==> src/rtl/id_ex_stage_reg_if.sv <==
// ID/EX boundary bundle: stage controls, ID-side fields, EX-side registered
// copies and the bubble/flush event counters.
interface id_ex_stage_reg_if;
  // Stage controls
  logic        freeze;
  logic        flush;
  logic        hazard;

  // ID side
  logic        id_valid;
  logic        WB_EN_in;
  logic        MEM_R_EN_in;
  logic        MEM_W_EN_in;
  logic        B_in;
  logic        S_in;
  logic [3:0]  EXE_CMD_in;
  logic [31:0] PC_in;
  logic [31:0] Val_Rn_in;
  logic [31:0] Val_Rm_in;
  logic        imm_in;
  logic [11:0] Shift_operand_in;
  logic [23:0] Signed_imm_24_in;
  logic [3:0]  Dest_in;
  logic [3:0]  src1_in;
  logic [3:0]  src2_in;
  logic [3:0]  SR_in;

  // EX side
  logic        valid_out;
  logic        WB_EN_out;
  logic        MEM_R_EN_out;
  logic        MEM_W_EN_out;
  logic        B_out;
  logic        S_out;
  logic [3:0]  EXE_CMD_out;
  logic [31:0] PC_out;
  logic [31:0] Val_Rn_out;
  logic [31:0] Val_Rm_out;
  logic        imm_out;
  logic [11:0] Shift_operand_out;
  logic [23:0] Signed_imm_24_out;
  logic [3:0]  Dest_out;
  logic [3:0]  src1_out;
  logic [3:0]  src2_out;
  logic [3:0]  SR_out;

  // Event counters
  logic [15:0] bubble_cnt;
  logic [15:0] flush_cnt;

  // Decode/pipeline-control side: drives ID fields and controls.
  modport master (
    output freeze, flush, hazard,
    output id_valid, WB_EN_in, MEM_R_EN_in, MEM_W_EN_in, B_in, S_in, EXE_CMD_in,
    output PC_in, Val_Rn_in, Val_Rm_in, imm_in, Shift_operand_in, Signed_imm_24_in,
    output Dest_in, src1_in, src2_in, SR_in,
    input  valid_out, WB_EN_out, MEM_R_EN_out, MEM_W_EN_out, B_out, S_out, EXE_CMD_out,
    input  PC_out, Val_Rn_out, Val_Rm_out, imm_out, Shift_operand_out, Signed_imm_24_out,
    input  Dest_out, src1_out, src2_out, SR_out,
    input  bubble_cnt, flush_cnt
  );

  // Pipeline register side.
  modport slave (
    input  freeze, flush, hazard,
    input  id_valid, WB_EN_in, MEM_R_EN_in, MEM_W_EN_in, B_in, S_in, EXE_CMD_in,
    input  PC_in, Val_Rn_in, Val_Rm_in, imm_in, Shift_operand_in, Signed_imm_24_in,
    input  Dest_in, src1_in, src2_in, SR_in,
    output valid_out, WB_EN_out, MEM_R_EN_out, MEM_W_EN_out, B_out, S_out, EXE_CMD_out,
    output PC_out, Val_Rn_out, Val_Rm_out, imm_out, Shift_operand_out, Signed_imm_24_out,
    output Dest_out, src1_out, src2_out, SR_out,
    output bubble_cnt, flush_cnt
  );
endinterface

==> src/rtl/id_ex_stage_reg.sv <==
// ID/EX pipeline register. One action per edge, priority
// freeze > flush > hazard > load. Flush and hazard both load an all-zero
// bubble; a load with id_valid=0 keeps the datapath but clears side effects.
module id_ex_stage_reg (
  input  logic              clk,
  input  logic              rst,
  id_ex_stage_reg_if.slave  bus
);

  typedef struct packed {
    logic        wb_en;
    logic        mem_r_en;
    logic        mem_w_en;
    logic        b;
    logic        s;
    logic [3:0]  exe_cmd;
    logic [31:0] pc;
    logic [31:0] val_rn;
    logic [31:0] val_rm;
    logic        imm;
    logic [11:0] shift_operand;
    logic [23:0] signed_imm_24;
    logic [3:0]  dest;
    logic [3:0]  src1;
    logic [3:0]  src2;
    logic [3:0]  sr;
  } stage_t;

  stage_t      load_d;
  stage_t      stage_q;
  logic        valid_q;
  logic [15:0] bubble_q;
  logic [15:0] flush_q;
  logic        kill;

  // Flush and hazard share the same bubble result.
  assign kill = bus.flush | bus.hazard;

  // Capture ID fields; an invalid slot must not write back, touch memory,
  // branch or update flags.
  always_comb begin
    // NOTE: every field is assigned on every path, so no latch is inferred.
    load_d               = '0;
    load_d.wb_en         = bus.WB_EN_in    & bus.id_valid;
    load_d.mem_r_en      = bus.MEM_R_EN_in & bus.id_valid;
    load_d.mem_w_en      = bus.MEM_W_EN_in & bus.id_valid;
    load_d.b             = bus.B_in        & bus.id_valid;
    load_d.s             = bus.S_in        & bus.id_valid;
    load_d.exe_cmd       = bus.EXE_CMD_in;
    load_d.pc            = bus.PC_in;
    load_d.val_rn        = bus.Val_Rn_in;
    load_d.val_rm        = bus.Val_Rm_in;
    load_d.imm           = bus.imm_in;
    load_d.shift_operand = bus.Shift_operand_in;
    load_d.signed_imm_24 = bus.Signed_imm_24_in;
    load_d.dest          = bus.Dest_in;
    load_d.src1          = bus.src1_in;
    load_d.src2          = bus.src2_in;
    load_d.sr            = bus.SR_in;
  end

  // Stage register: hold, bubble or load.
  always_ff @(posedge clk or posedge rst) begin
    if (rst) begin
      stage_q <= '0;
      valid_q <= 1'b0;
    end else if (bus.freeze) begin
      // NOTE: non-blocking assignment keeps every register sampling pre-edge values.
      stage_q <= stage_q;
      valid_q <= valid_q;
    end else if (kill) begin
      stage_q <= '0;
      valid_q <= 1'b0;
    end else begin
      stage_q <= load_d;
      valid_q <= bus.id_valid;
    end
  end

  // Saturating event counters; a combined flush+hazard counts only as a flush.
  always_ff @(posedge clk or posedge rst) begin
    if (rst) begin
      bubble_q <= '0;
      flush_q  <= '0;
    end else if (!bus.freeze) begin
      if (bus.flush) begin
        if (bus.id_valid && flush_q != 16'hFFFF)
          flush_q <= flush_q + 16'd1;
      end else if (bus.hazard) begin
        if (bubble_q != 16'hFFFF)
          bubble_q <= bubble_q + 16'd1;
      end
    end
  end

  assign bus.valid_out         = valid_q;
  assign bus.WB_EN_out         = stage_q.wb_en;
  assign bus.MEM_R_EN_out      = stage_q.mem_r_en;
  assign bus.MEM_W_EN_out      = stage_q.mem_w_en;
  assign bus.B_out             = stage_q.b;
  assign bus.S_out             = stage_q.s;
  assign bus.EXE_CMD_out       = stage_q.exe_cmd;
  assign bus.PC_out            = stage_q.pc;
  assign bus.Val_Rn_out        = stage_q.val_rn;
  assign bus.Val_Rm_out        = stage_q.val_rm;
  assign bus.imm_out           = stage_q.imm;
  assign bus.Shift_operand_out = stage_q.shift_operand;
  assign bus.Signed_imm_24_out = stage_q.signed_imm_24;
  assign bus.Dest_out          = stage_q.dest;
  assign bus.src1_out          = stage_q.src1;
  assign bus.src2_out          = stage_q.src2;
  assign bus.SR_out            = stage_q.sr;
  assign bus.bubble_cnt        = bubble_q;
  assign bus.flush_cnt         = flush_q;

endmodule

==> src/flat_wrapper.sv <==
// flat-port wrapper written by rule: the top's interface ports become plain ports
module id_ex_stage_reg_flat 
  (clk, rst, bus_freeze, bus_flush, bus_hazard, bus_id_valid, bus_WB_EN_in, bus_MEM_R_EN_in, bus_MEM_W_EN_in, bus_B_in, bus_S_in, bus_EXE_CMD_in, bus_PC_in, bus_Val_Rn_in, bus_Val_Rm_in, bus_imm_in, bus_Shift_operand_in, bus_Signed_imm_24_in, bus_Dest_in, bus_src1_in, bus_src2_in, bus_SR_in, bus_valid_out, bus_WB_EN_out, bus_MEM_R_EN_out, bus_MEM_W_EN_out, bus_B_out, bus_S_out, bus_EXE_CMD_out, bus_PC_out, bus_Val_Rn_out, bus_Val_Rm_out, bus_imm_out, bus_Shift_operand_out, bus_Signed_imm_24_out, bus_Dest_out, bus_src1_out, bus_src2_out, bus_SR_out, bus_bubble_cnt, bus_flush_cnt);
  id_ex_stage_reg_if bus_i ();
  input  logic clk;
  input  logic rst;
  input wire logic [$bits(bus_i.freeze)-1:0] bus_freeze;
  input wire logic [$bits(bus_i.flush)-1:0] bus_flush;
  input wire logic [$bits(bus_i.hazard)-1:0] bus_hazard;
  input wire logic [$bits(bus_i.id_valid)-1:0] bus_id_valid;
  input wire logic [$bits(bus_i.WB_EN_in)-1:0] bus_WB_EN_in;
  input wire logic [$bits(bus_i.MEM_R_EN_in)-1:0] bus_MEM_R_EN_in;
  input wire logic [$bits(bus_i.MEM_W_EN_in)-1:0] bus_MEM_W_EN_in;
  input wire logic [$bits(bus_i.B_in)-1:0] bus_B_in;
  input wire logic [$bits(bus_i.S_in)-1:0] bus_S_in;
  input wire logic [$bits(bus_i.EXE_CMD_in)-1:0] bus_EXE_CMD_in;
  input wire logic [$bits(bus_i.PC_in)-1:0] bus_PC_in;
  input wire logic [$bits(bus_i.Val_Rn_in)-1:0] bus_Val_Rn_in;
  input wire logic [$bits(bus_i.Val_Rm_in)-1:0] bus_Val_Rm_in;
  input wire logic [$bits(bus_i.imm_in)-1:0] bus_imm_in;
  input wire logic [$bits(bus_i.Shift_operand_in)-1:0] bus_Shift_operand_in;
  input wire logic [$bits(bus_i.Signed_imm_24_in)-1:0] bus_Signed_imm_24_in;
  input wire logic [$bits(bus_i.Dest_in)-1:0] bus_Dest_in;
  input wire logic [$bits(bus_i.src1_in)-1:0] bus_src1_in;
  input wire logic [$bits(bus_i.src2_in)-1:0] bus_src2_in;
  input wire logic [$bits(bus_i.SR_in)-1:0] bus_SR_in;
  output wire logic [$bits(bus_i.valid_out)-1:0] bus_valid_out;
  output wire logic [$bits(bus_i.WB_EN_out)-1:0] bus_WB_EN_out;
  output wire logic [$bits(bus_i.MEM_R_EN_out)-1:0] bus_MEM_R_EN_out;
  output wire logic [$bits(bus_i.MEM_W_EN_out)-1:0] bus_MEM_W_EN_out;
  output wire logic [$bits(bus_i.B_out)-1:0] bus_B_out;
  output wire logic [$bits(bus_i.S_out)-1:0] bus_S_out;
  output wire logic [$bits(bus_i.EXE_CMD_out)-1:0] bus_EXE_CMD_out;
  output wire logic [$bits(bus_i.PC_out)-1:0] bus_PC_out;
  output wire logic [$bits(bus_i.Val_Rn_out)-1:0] bus_Val_Rn_out;
  output wire logic [$bits(bus_i.Val_Rm_out)-1:0] bus_Val_Rm_out;
  output wire logic [$bits(bus_i.imm_out)-1:0] bus_imm_out;
  output wire logic [$bits(bus_i.Shift_operand_out)-1:0] bus_Shift_operand_out;
  output wire logic [$bits(bus_i.Signed_imm_24_out)-1:0] bus_Signed_imm_24_out;
  output wire logic [$bits(bus_i.Dest_out)-1:0] bus_Dest_out;
  output wire logic [$bits(bus_i.src1_out)-1:0] bus_src1_out;
  output wire logic [$bits(bus_i.src2_out)-1:0] bus_src2_out;
  output wire logic [$bits(bus_i.SR_out)-1:0] bus_SR_out;
  output wire logic [$bits(bus_i.bubble_cnt)-1:0] bus_bubble_cnt;
  output wire logic [$bits(bus_i.flush_cnt)-1:0] bus_flush_cnt;
  assign bus_i.freeze = bus_freeze;
  assign bus_i.flush = bus_flush;
  assign bus_i.hazard = bus_hazard;
  assign bus_i.id_valid = bus_id_valid;
  assign bus_i.WB_EN_in = bus_WB_EN_in;
  assign bus_i.MEM_R_EN_in = bus_MEM_R_EN_in;
  assign bus_i.MEM_W_EN_in = bus_MEM_W_EN_in;
  assign bus_i.B_in = bus_B_in;
  assign bus_i.S_in = bus_S_in;
  assign bus_i.EXE_CMD_in = bus_EXE_CMD_in;
  assign bus_i.PC_in = bus_PC_in;
  assign bus_i.Val_Rn_in = bus_Val_Rn_in;
  assign bus_i.Val_Rm_in = bus_Val_Rm_in;
  assign bus_i.imm_in = bus_imm_in;
  assign bus_i.Shift_operand_in = bus_Shift_operand_in;
  assign bus_i.Signed_imm_24_in = bus_Signed_imm_24_in;
  assign bus_i.Dest_in = bus_Dest_in;
  assign bus_i.src1_in = bus_src1_in;
  assign bus_i.src2_in = bus_src2_in;
  assign bus_i.SR_in = bus_SR_in;
  assign bus_valid_out = bus_i.valid_out;
  assign bus_WB_EN_out = bus_i.WB_EN_out;
  assign bus_MEM_R_EN_out = bus_i.MEM_R_EN_out;
  assign bus_MEM_W_EN_out = bus_i.MEM_W_EN_out;
  assign bus_B_out = bus_i.B_out;
  assign bus_S_out = bus_i.S_out;
  assign bus_EXE_CMD_out = bus_i.EXE_CMD_out;
  assign bus_PC_out = bus_i.PC_out;
  assign bus_Val_Rn_out = bus_i.Val_Rn_out;
  assign bus_Val_Rm_out = bus_i.Val_Rm_out;
  assign bus_imm_out = bus_i.imm_out;
  assign bus_Shift_operand_out = bus_i.Shift_operand_out;
  assign bus_Signed_imm_24_out = bus_i.Signed_imm_24_out;
  assign bus_Dest_out = bus_i.Dest_out;
  assign bus_src1_out = bus_i.src1_out;
  assign bus_src2_out = bus_i.src2_out;
  assign bus_SR_out = bus_i.SR_out;
  assign bus_bubble_cnt = bus_i.bubble_cnt;
  assign bus_flush_cnt = bus_i.flush_cnt;
  id_ex_stage_reg u_core (.clk(clk), .rst(rst), .bus(bus_i));
endmodule
==> config.mk <==
export PLATFORM = ihp-sg13g2
export DESIGN_NAME = id_ex_stage_reg_flat
export DESIGN_NICKNAME = d
export VERILOG_FILES = /design/src/rtl/id_ex_stage_reg_if.sv /design/src/rtl/id_ex_stage_reg.sv /design/src/flat_wrapper.sv
export SDC_FILE = /design/constraint.sdc
export NUM_CORES = 1
export LEC_CHECK = 0
export BUFFER_PORTS_ARGS = -buffer_cell sg13g2_buf_4
export CAP_MARGIN = 30
export CORE_MARGIN = 20
export CORE_UTILIZATION = 40
export CTS_CLUSTER_DIAMETER = 40
export DETAILED_ROUTE_END_ITERATION = 7
export PLACE_DENSITY = 0.69
export SYNTH_ARGS = -nofsm -noshare
export SYNTH_HDL_FRONTEND = slang
export SYNTH_SLANG_ARGS = --single-unit
export TNS_END_PERCENT = 30
==> constraint.sdc <==
create_clock -name clk -period 12.2 [get_ports clk]
set_clock_uncertainty 0.1 [all_clocks]
set_input_delay 1.22 -clock clk [delete_from_list [all_inputs] [get_ports clk]]
set_output_delay 1.22 -clock clk [all_outputs]
set_load 0.01 [all_outputs]
==> flow_metrics.tcl, run 1 <==
set metrics [dict create \
    crit_path_max_incr_delay_ps 240 \
    clk_pin_slew_worst_paths_ps 30 \
    hold_viol_final 0 \
    path_buf_inv 8 \
    p_clk_share_pct 34.7 \
    drive_above_1_share_pct 36.5 \
    antenna_left 0 \
    dp_worst_setup_slack_ps 9140 \
    cp_top_family "buffers and inverters" \
    avgSynthCellArea_um2 20.2 \
    route.metal4.wl_um 347 \
    fanout_violations 1 \
    min_period_over_period_pct 21.7 \
    outcome "finished with violations" \
    cp.arrival_ps 2740 \
    dr_total_vias 6260 \
    setup_viol 0 \
    clk_latency_ps 370 \
    coreArea_um2 32700 \
    grt_antenna_before_repair 0 \
    via_per_inst 5.60 \
    die_x_um 224 \
    grt_pass1_vias 6940 \
    synth.ff_latch_count 191 \
    startpoint "rst" \
    holdBufCountCts 0 \
    worst_slew_pin_slew_ps 519 \
    syn-num-nets 836 \
    drt-metal2-wl_um 16800 \
    gp_congestion 0.646 \
    grt_use_total_pct 9.24 \
    root_buffer "buf_8" \
    nNetsFinal 1283 \
    fp.dieH_um 224 \
    fin_crit_ps 2650 \
    cts_made_buffers 49 \
    critPathKind "in2async" \
    cts_tree "done" \
    cts_setup_buffers 0 \
    p_leak_nw 953 \
    clock.fmax_mhz 378 \
    synth_top_area_cell "dfrbpq_1" \
    worst_path_most_repeated_cell "buf_1" \
    dpl.cell_count 1068 \
    fin_setup_tns_ps 0 \
    syn2layout_area_growth_pct 51.0 \
    crit_fanout 8 \
    grt_pass1_wl_um 52400 \
    wl_per_cell_um 31.3 \
    initial_utilization_pct 41.5 \
    clock_sinks 191 \
    wl_um 35000 \
    yosysTopAreaCellShare_pct 69.0 \
    ir_drop_mv 1.55 \
    synth_common_cells "dfrbpq_1 (191), inv_1 (169), a22oi_1 (158)" \
    crit_path_cell_trace "buf_4, inv_1, buf_1, buf_1, buf_1, buf_1, buf_1, buf_1" \
    cts_max_level 5 \
    num_antenna_cells 0 \
    synth.most_common_cell "dfrbpq_1" \
    r2r_start "u_core.bus.flush_cnt[2]" \
    ys.flop_type "dfrbpq_1" \
    pwr-share-seq_pct 56.3 \
    dieArea_um2 50200 \
    relSlewSlack_pct 79.3 \
    cp_data_required_time_ps 12300 \
    swShare_pct 16.5 \
    final_cells 1118 \
    crit_slowest_cell "buf_1" \
    slew_viol_final 0 \
    p_int_mw 1.38 \
    synth_cell_types 28 \
    drt_iter0_markers 271 \
    synthTopCellsByArea "dfrbpq_1 (69%), a22oi_1 (13%), inv_1 (6.8%)" \
    end_kind "asynchronous set/reset pin" \
    hold_class "reg2reg" \
    violations "max-fanout violations" \
    p_comb_share_pct 9.0 \
    maxCapViolations 0 \
    postCtsResizedCells 0 \
    synthCells 672 \
    drc 0 \
    grt_max_degree 17 \
    critPathLaunchType "primary input" \
    final_core_util_pct 62.7 \
    tap-cell-count 0 \
    rows 47 \
    ioPinCount 355 \
    grt_setup_unrepaired "no" \
    switchingPower_uw 273 \
    io_buffers 354 \
    layout_setup_ws_ps 9550 \
    first_pass_iters 4 \
    worst_hold_startpoint "u_core.bus.flush_cnt[11]" \
    yosysSeqAreaShare_pct 69.0 \
    total_power_mw 1.65 \
    syn-cell-area_um2 13600 \
    yosysWarnings 1 \
    place_hpwl_um 29100 \
    grt_overflow 0 \
    routed-wl-metal3_um 17800 \
    clock_path_buffers 3 \
    power-per-cell-area_nw_per_um2 80.7 \
]
## cells in the final DEF, fill, tap and decap left out, types with 4 or more instances in the layout
master,n
nor4_1,5
buf_16,16
nand2_1,10
mux2_1,5
buf_4,354
nand3_1,11
nor3_1,4
and4_1,5
nand4_1,11
xor2_1,5
inv_1,170
nor2_1,9
a22oi_1,158
buf_1,82
dfrbpq_1,191
xnor2_1,9
a21oi_1,18
and2_1,7
buf_8,33
## logic make-up after synthesis
kind of cell           synth area share [%]
buffers and inverters                  9.17
AO/OA/AOI/OAI                          14.2
multiplexers                          0.669
AND/OR/NAND/NOR                        5.44
XOR/XNOR                               1.50
flip-flops                             69.0
## final timing paths
kind	to	slack (ps)	cells after the start
max in group clk	u_core.bus.Val_Rn_out[23]	9590	9
worst min register to register	u_core.bus.flush_cnt[11]	190	1
worst min-delay path	u_core.bus.flush_cnt[11]	190	1
worst max-delay path	u_core.bus.PC_out[29]	9550	8
worst max register to register	u_core.bus.flush_cnt[11]	10680	5
min in group asynchronous	u_core.bus.Signed_imm_24_out[1]	1060	2
## area by class of cell
class,instances,area (um2)
clock inverters,1,5.44
repair buffers,436,5730
flip-flops and latches,191,9360
clock buffers,49,1500
fillers,1586,12200
inverters,169,920
multi-input cells,272,2960
## metrics by stage
step                hold slack [ps]  instance area, um2
detailed placement              189               19000
CTS                             197               20500
global placement                186               19000
global route                    213               20500
floorplan                       191               13600
finish                          193               20500
## state kept, by name (all words and copies together), names as in the netlist, 4 cells and up
name / count
u_core.bus.src2_out: 4
u_core.bus.Val_Rn_out: 32
u_core.bus.Dest_out: 4
u_core.bus.Shift_operand_out: 12
u_core.bus.PC_out: 32
u_core.bus.Val_Rm_out: 32
u_core.bus.Signed_imm_24_out: 24
u_core.bus.EXE_CMD_out: 4
u_core.bus.bubble_cnt: 16
u_core.bus.flush_cnt: 16
u_core.bus.SR_out: 4
u_core.bus.src1_out: 4
## power by group through the flow
stage / Clock (mW) / Sequential [mW] / Combinational, mW
4_1_cts: 0.583 / 0.930 / 0.150
2_1_floorplan: 0 / 0.946 / 0.0396
5_1_grt: 0.608 / 0.933 / 0.160
6_report: 0.573 / 0.930 / 0.149
3_5_place_dp: 0 / 0.937 / 0.150
3_3_place_gp: 0 / 0.937 / 0.149
## layer usage
metal,part of all wire [%],track usage [%]
Metal4,0.99,0.0782
Metal2,48,20.6
Metal5,0.049,0
Metal3,51,16.6
Power figures use the tool's default switching activity.
==> run 2: changes to the inputs <==
--- a/config.mk
+++ b/config.mk
@@ -5,13 +5,14 @@
 export SDC_FILE = /design/constraint.sdc
 export NUM_CORES = 1
 export LEC_CHECK = 0
+export ABC_AREA = 1
 export BUFFER_PORTS_ARGS = -buffer_cell sg13g2_buf_4
 export CAP_MARGIN = 30
 export CORE_MARGIN = 20
 export CORE_UTILIZATION = 40
 export CTS_CLUSTER_DIAMETER = 40
 export DETAILED_ROUTE_END_ITERATION = 7
-export PLACE_DENSITY = 0.69
+export PLACE_DENSITY = 0.7
 export SYNTH_ARGS = -nofsm -noshare
 export SYNTH_HDL_FRONTEND = slang
 export SYNTH_SLANG_ARGS = --single-unit
==> constraint.sdc (replaced) <==
create_clock -name clk -period 2.35 [get_ports clk]
set_clock_uncertainty 0.1 [all_clocks]
set_input_delay 0.235 -clock clk [delete_from_list [all_inputs] [get_ports clk]]
set_output_delay 0.235 -clock clk [all_outputs]
set_load 0.01 [all_outputs]
==> run 2 against run 1 <==
Effect of this change: the flow still finishes with violations (max-fanout violations); synthesized area increased by 11%; critical path depth increased by 3; sequential share of layout area decreased by 8.0 points; utilization increased by 5.1 points; clock power increased to 5.3 times the previous value; sequential power increased to 5.2 times the previous value; critical path type is now reg2reg; power increased to 5.4 times the previous value; combinational power increased to 7.0 times the previous value; via count increased by 34%.
==> flow_metrics.tcl, run 2 <==
set metrics [dict create \
    grt_pass1_wl_um 67400 \
    yosysTopAreaCellShare_pct 62.2 \
    critPathKind "reg2reg" \
    hold_viol_final 0 \
    initial_utilization_pct 41.2 \
    cp.arrival_ps 2050 \
    outcome "finished with violations" \
    fin_crit_ps 1890 \
    swShare_pct 17.8 \
    slew_viol_final 0 \
    switchingPower_mw 1.58 \
    cts_setup_buffers 0 \
    whs_ps 35.8 \
    setup_viol 0 \
    antenna_left 0 \
    drive_above_1_share_pct 29.0 \
    cts_made_buffers 49 \
    gp_congestion 0.616 \
    grt_overflow 0 \
    dieArea_um2 54700 \
    place_hpwl_um 32300 \
    drt_iter0_markers 452 \
    ir_drop_mv 13.1 \
    yosysWarnings 1 \
    synthCells 886 \
    synth.ff_latch_count 191 \
    maxCapViolations 0 \
    synthTopCellsByArea "dfrbpq_1 (62%), nand3_1 (11%), o21ai_1 (9.7%)" \
    mostFrequentLayoutCells "buf_4 (354), dfrbpq_1 (191), inv_1 (179), nand3_1 (177), dlygate4sd3_1 (163)" \
    pwr-share-seq_pct 54.1 \
    violations "max-fanout violations" \
    grt_pass1_vias 8725 \
    fp.dieH_um 234 \
    synth_top_area_cell "dfrbpq_1" \
    r2r_start "u_core.bus.bubble_cnt[0]" \
    clock_path_buffers 3 \
    hold_class "in2async" \
    synth_cell_types 21 \
    cts_max_level 5 \
    crit_fanout 8 \
    p_leak_nw 1010 \
    ioPinCount 355 \
    layout_setup_ws_ps 459 \
    num_antenna_cells 0 \
    p_int_mw 7.30 \
    syn-cell-area_um2 15000 \
    ys.flop_type "dfrbpq_1" \
    grt_max_degree 17 \
    first_pass_iters 5 \
    relSlewSlack_pct 88.8 \
    syn-num-nets 1050 \
    fanout_violations 1 \
    clk_pin_slew_worst_paths_ps 30 \
    synth.most_common_cell "dfrbpq_1" \
    wl_per_cell_um 30.0 \
    yosysSeqAreaShare_pct 62.2 \
    clk_latency_ps 370 \
    worst_slew_pin_slew_ps 281 \
    tap-cell-count 0 \
    grt_setup_unrepaired "no" \
    via_per_inst 5.54 \
    clock_sinks 191 \
    cts_tree "done" \
    io_buffers 354 \
    synth_common_cells "dfrbpq_1 (191), inv_1 (179), nand3_1 (177)" \
    clock.fmax_mhz 529 \
    power-per-cell-area_nw_per_um2 358 \
    p_clk_share_pct 34.2 \
    dr_total_vias 8375 \
    grt_antenna_before_repair 0 \
    p_comb_share_pct 11.7 \
    startpoint "u_core.bus.bubble_cnt[0]" \
    end_kind "register" \
    cp_data_required_time_ps 2500 \
    grt_use_total_pct 10.8 \
    layout_commonest_cell "buf_4" \
    critPathLaunchType "register" \
    die_x_um 234 \
    reg2regPathDepth 11 \
    fin_setup_tns_ps 0 \
    root_buffer "buf_8" \
    rows 50 \
    avgSynthCellArea_um2 17.0 \
    wl_um 45400 \
    min_period_over_period_pct 80.5 \
    nNetsFinal 1678 \
    drc 0 \
    dp_worst_setup_slack_ps 460 \
    syn2layout_area_growth_pct 64.8 \
    coreArea_um2 36600 \
]
## run 2: cell types whose count changed after synthesis, moves of 19 or more
cell	change
nand2_1	+19
nand3_1	+166
nand2_2	+22
buf_1	+24
o21ai_1	+159
a22oi_1	-158
## run 2: path summary, 6_finish.rpt
kind	to	slack (ps)
setup / recovery	u_core.bus.bubble_cnt[6]	460
hold / removal	u_core.bus.Val_Rm_out[14]	40
setup reg to reg	u_core.bus.bubble_cnt[6]	460
hold reg to reg	u_core.bus.Val_Rn_out[15]	190
max in group asynchronous	u_core.bus.Signed_imm_24_out[21]	1390
min in group clk	u_core.bus.valid_out	50
## run 2: power groups by stage
| stage | logic [mW] | registers (mW) | clock network, mW |
|---|---|---|---|
| floorplan | 0.257 | 4.87 | 0 |
| global placement | 0.841 | 4.83 | 0 |
| detailed placement | 0.849 | 4.84 | 0 |
| CTS | 1.03 | 4.80 | 3.06 |
| global route | 1.12 | 4.82 | 3.19 |
| finish | 1.04 | 4.80 | 3.04 |
## run 2: area by class of cell
type / instances / area, um2
Fill cell: 1587 / 11800
Clock inverter: 1 / 5.44
Timing Repair Buffer: 635 / 8700
Sequential cell: 191 / 9360
Clock buffer: 49 / 1500
Multi-Input combinational cell: 457 / 4250
Inverter: 180 / 983
## run 2: per-layer routing
layer   global-route usage (%)  wire length [um]  vias to the layer above
Metal1                       -                 -                     4271
Metal2                    27.1             23800                     3914
Metal3                    16.9             20200                      190
Metal4                   0.352              1420                        0
Metal5                       0                 0                        -
## run 2: cells by family after synthesis
group / Yosys count / share of synthesized area [%]
xor gates and xnor gates: 19 / 1.83
and+or+nand+nor: 271 / 16.3
AOI/OAI and AO/OA: 167 / 10.1
DFF: 191 / 62.2
buffers and inverters: 238 / 9.57
## run 2: worst max-delay path, stage by stage (launching register included)
cell      delay (ps)
dfrbpq_1         250
nand2_2          100
nor3_2            90
nand3_1          180
nor3_2           120
nand3_1          140
nor3_2           170
nand3_1          150
buf_1            170
buf_1            180
nand3_1           80
nand2_2           50
## run 2: what timing repair did
action | CTS | global route
resized for setup | 0 | 0
hold endpoints to repair | 158 | 0
hold buffers | 163 | 0
## run 2: metrics by stage
step | power [mW] | util [%] | std cells | cell area, um2
2_1_floorplan | 5.13 | - | 886 | 15000
4_1_cts | 8.88 | 67.8 | 1513 | 24800
3_3_place_gp | 5.67 | 56.4 | 1300 | 20600
5_1_grt | 9.13 | 67.8 | 1513 | 24800
3_5_place_dp | 5.69 | 56.4 | 1300 | 20600
6_report | 8.88 | 67.8 | 1513 | 24800
==> run 3: changes to the inputs <==
--- a/config.mk
+++ b/config.mk
@@ -5,14 +5,14 @@
 export SDC_FILE = /design/constraint.sdc
 export NUM_CORES = 1
 export LEC_CHECK = 0
-export ABC_AREA = 1
+export ABC_AREA = 0
 export BUFFER_PORTS_ARGS = -buffer_cell sg13g2_buf_4
 export CAP_MARGIN = 30
 export CORE_MARGIN = 20
 export CORE_UTILIZATION = 40
 export CTS_CLUSTER_DIAMETER = 40
 export DETAILED_ROUTE_END_ITERATION = 7
-export PLACE_DENSITY = 0.7
+export PLACE_DENSITY = 0.69
 export SYNTH_ARGS = -nofsm -noshare
 export SYNTH_HDL_FRONTEND = slang
 export SYNTH_SLANG_ARGS = --single-unit
==> constraint.sdc (replaced) <==
create_clock -name clk -period 1.8 [get_ports clk]
set_clock_uncertainty 0.1 [all_clocks]
set_input_delay 0.18 -clock clk [delete_from_list [all_inputs] [get_ports clk]]
set_output_delay 0.18 -clock clk [all_outputs]
set_load 0.01 [all_outputs]
==> run 3 against run 2 <==
Effect of this change: the run still ends with max-fanout violations unresolved; largest cell class unchanged; final area decreased by 6.3%; cell count is 15% lower; critical path depth is 7 lower; combinational power grew 24%; flip-flop and latch count is the same; first-iteration DRC count stayed put.
==> flow_metrics.tcl, run 3 (same netlist as run 1, synthesis figures left out) <==
set metrics [dict create \
    outcome "finished with violations" \
    violations "max-fanout violations" \
    pwr-share-seq_pct 54.8 \
    dieArea_um2 50200 \
    grt_max_degree 17 \
    switchingPower_mw 1.97 \
    total_power_mw 11.5 \
    routed-wl-metal3_um 18400 \
    coreArea_um2 32700 \
    fanout_violations 1 \
    layout_commonest_cell "buf_4" \
    clock.fmax_mhz 735 \
    swShare_pct 17.1 \
    clock_sinks 191 \
    relSlewSlack_pct 86.4 \
    initial_utilization_pct 41.5 \
    ir_drop_mv 8.44 \
    place_hpwl_um 29900 \
    io_buffers 354 \
    cts_tree "done" \
    route.metal4.wl_um 2020 \
    mostFrequentLayoutCells "buf_4 (354), dfrbpq_1 (191), inv_1 (169), dlygate4sd3_1 (159), a22oi_1 (158)" \
    p_leak_nw 862 \
    grtUsagemetal2_pct 28.6 \
    rows 47 \
    grt_overflow 0 \
    antenna_left 0 \
    syn2layout_area_growth_pct 71.3 \
    maxCapViolations 0 \
    use_metal3_pct 17.0 \
    via_per_inst 5.73 \
    grt_setup_unrepaired "no" \
    p_comb_share_pct 11.3 \
    grt_use_total_pct 11.2 \
    clk_latency_ps 370 \
    power-per-cell-area_nw_per_um2 495 \
    worst_slew_pin_slew_ps 340 \
    die_x_um 224 \
    fillers 1287 \
    critPathKind "reg2reg" \
    gp_congestion 0.646 \
    slew_viol_final 0 \
    grt_pass1_wl_um 63100 \
    hold_viol_final 0 \
    fin_setup_tns_ps 0 \
    critPathLaunchType "register" \
    clock_path_buffers 3 \
    first_pass_iters 5 \
    hold_class "in2reg" \
    cp.arrival_ps 1500 \
    root_buffer "buf_8" \
    ioPinCount 355 \
    wl_um 42700 \
    tap-cell-count 0 \
    crit_fanout 5 \
    p_int_mw 9.53 \
    fp.dieH_um 224 \
    postCtsResizedCells 0 \
    clk_pin_slew_worst_paths_ps 30 \
    num_antenna_cells 0 \
    fin_crit_ps 1360 \
    drt-metal2-wl_um 22200 \
    setup_viol 0 \
    cp_data_required_time_ps 1940 \
    p_clk_share_pct 34.0 \
    metal4_usage_pct 0.495 \
    min_period_over_period_pct 75.6 \
    end_kind "register" \
    grt_antenna_before_repair 0 \
    dp_worst_setup_slack_ps 415 \
    drt_iter0_markers 452 \
    cts_made_buffers 49 \
    cts_max_level 5 \
    layout_setup_ws_ps 440 \
    drc 0 \
    grt_pass1_vias 7771 \
    wl_per_cell_um 33.0 \
    grt-busiest-layer "Metal2" \
    nNetsFinal 1456 \
    dr_total_vias 7393 \
    drive_above_1_share_pct 32.3 \
]
-- run 3: path summary, 6_finish.rpt --
path / endpoint / cells after the start / start / slack, ps
max: u_core.bus.bubble_cnt[12] / 4 / u_core.bus.bubble_cnt[3] / 440
min: u_core.bus.flush_cnt[0] / 4 / bus_id_valid / 30
max reg2reg: u_core.bus.bubble_cnt[12] / 4 / u_core.bus.bubble_cnt[3] / 440
min reg2reg: u_core.bus.flush_cnt[8] / 1 / u_core.bus.flush_cnt[8] / 200
max in group asynchronous: u_core.bus.Val_Rm_out[14] / 6 / rst / 680
min in group asynchronous: u_core.bus.SR_out[3] / 3 / rst / 340
-- run 3: power groups by stage --
| stage | Combinational (mW) | Clock, mW | Sequential, mW |
|---|---|---|---|
| 6_report | 1.29 | 3.91 | 6.30 |
| 5_1_grt | 1.38 | 4.12 | 6.32 |
| 4_1_cts | 1.28 | 3.94 | 6.29 |
| 3_5_place_dp | 1.05 | 0 | 6.34 |
| 3_3_place_gp | 1.03 | 0 | 6.33 |
| 2_1_floorplan | 0.268 | 0 | 6.36 |
-- run 3: area by class of cell --
type,count,area (um2),share of cell area (%)
Sequential cell,191,9360,40.3
Multi-Input combinational cell,272,2960,12.7
Timing Repair Buffer,609,8480,36.5
Clock inverter,1,5.44,0.0234
Inverter,169,925,3.98
Clock buffer,49,1500,6.48
-- run 3: repair_timing --
action / in CTS / in global routing
endpoints found under the setup margin: 0 / 0
setup buffers: 0 / 0
hold buffers: 159 / 0
endpoints found under the hold margin: 159 / 0
-- run 3: worst max-delay path, stage by stage, from the launching register on --
cell and delay [ps]:
dfrbpq_1 230, and4_1 230, nand4_1 320, nor4_1 220, xor2_1 140
-- run 3: per-layer routing --
layer / vias to the layer above / part of all wire (%)
Metal1: 3680 / -
Metal2: 3468 / 52
Metal3: 243 / 43
Metal4: 2 / 4.7
Metal5: - / 0.0047
-- run 3: stage by stage --
step	instance area, um2	instances	hold slack (ps)	utilization [%]
2_1_floorplan	13600	672	191	-
3_3_place_gp	19100	1082	187	58.5
3_5_place_dp	19100	1082	191	58.5
4_1_cts	23200	1291	5.78	71.1
5_1_grt	23200	1291	9.29	71.1
6_report	23200	1291	27.4	71.1
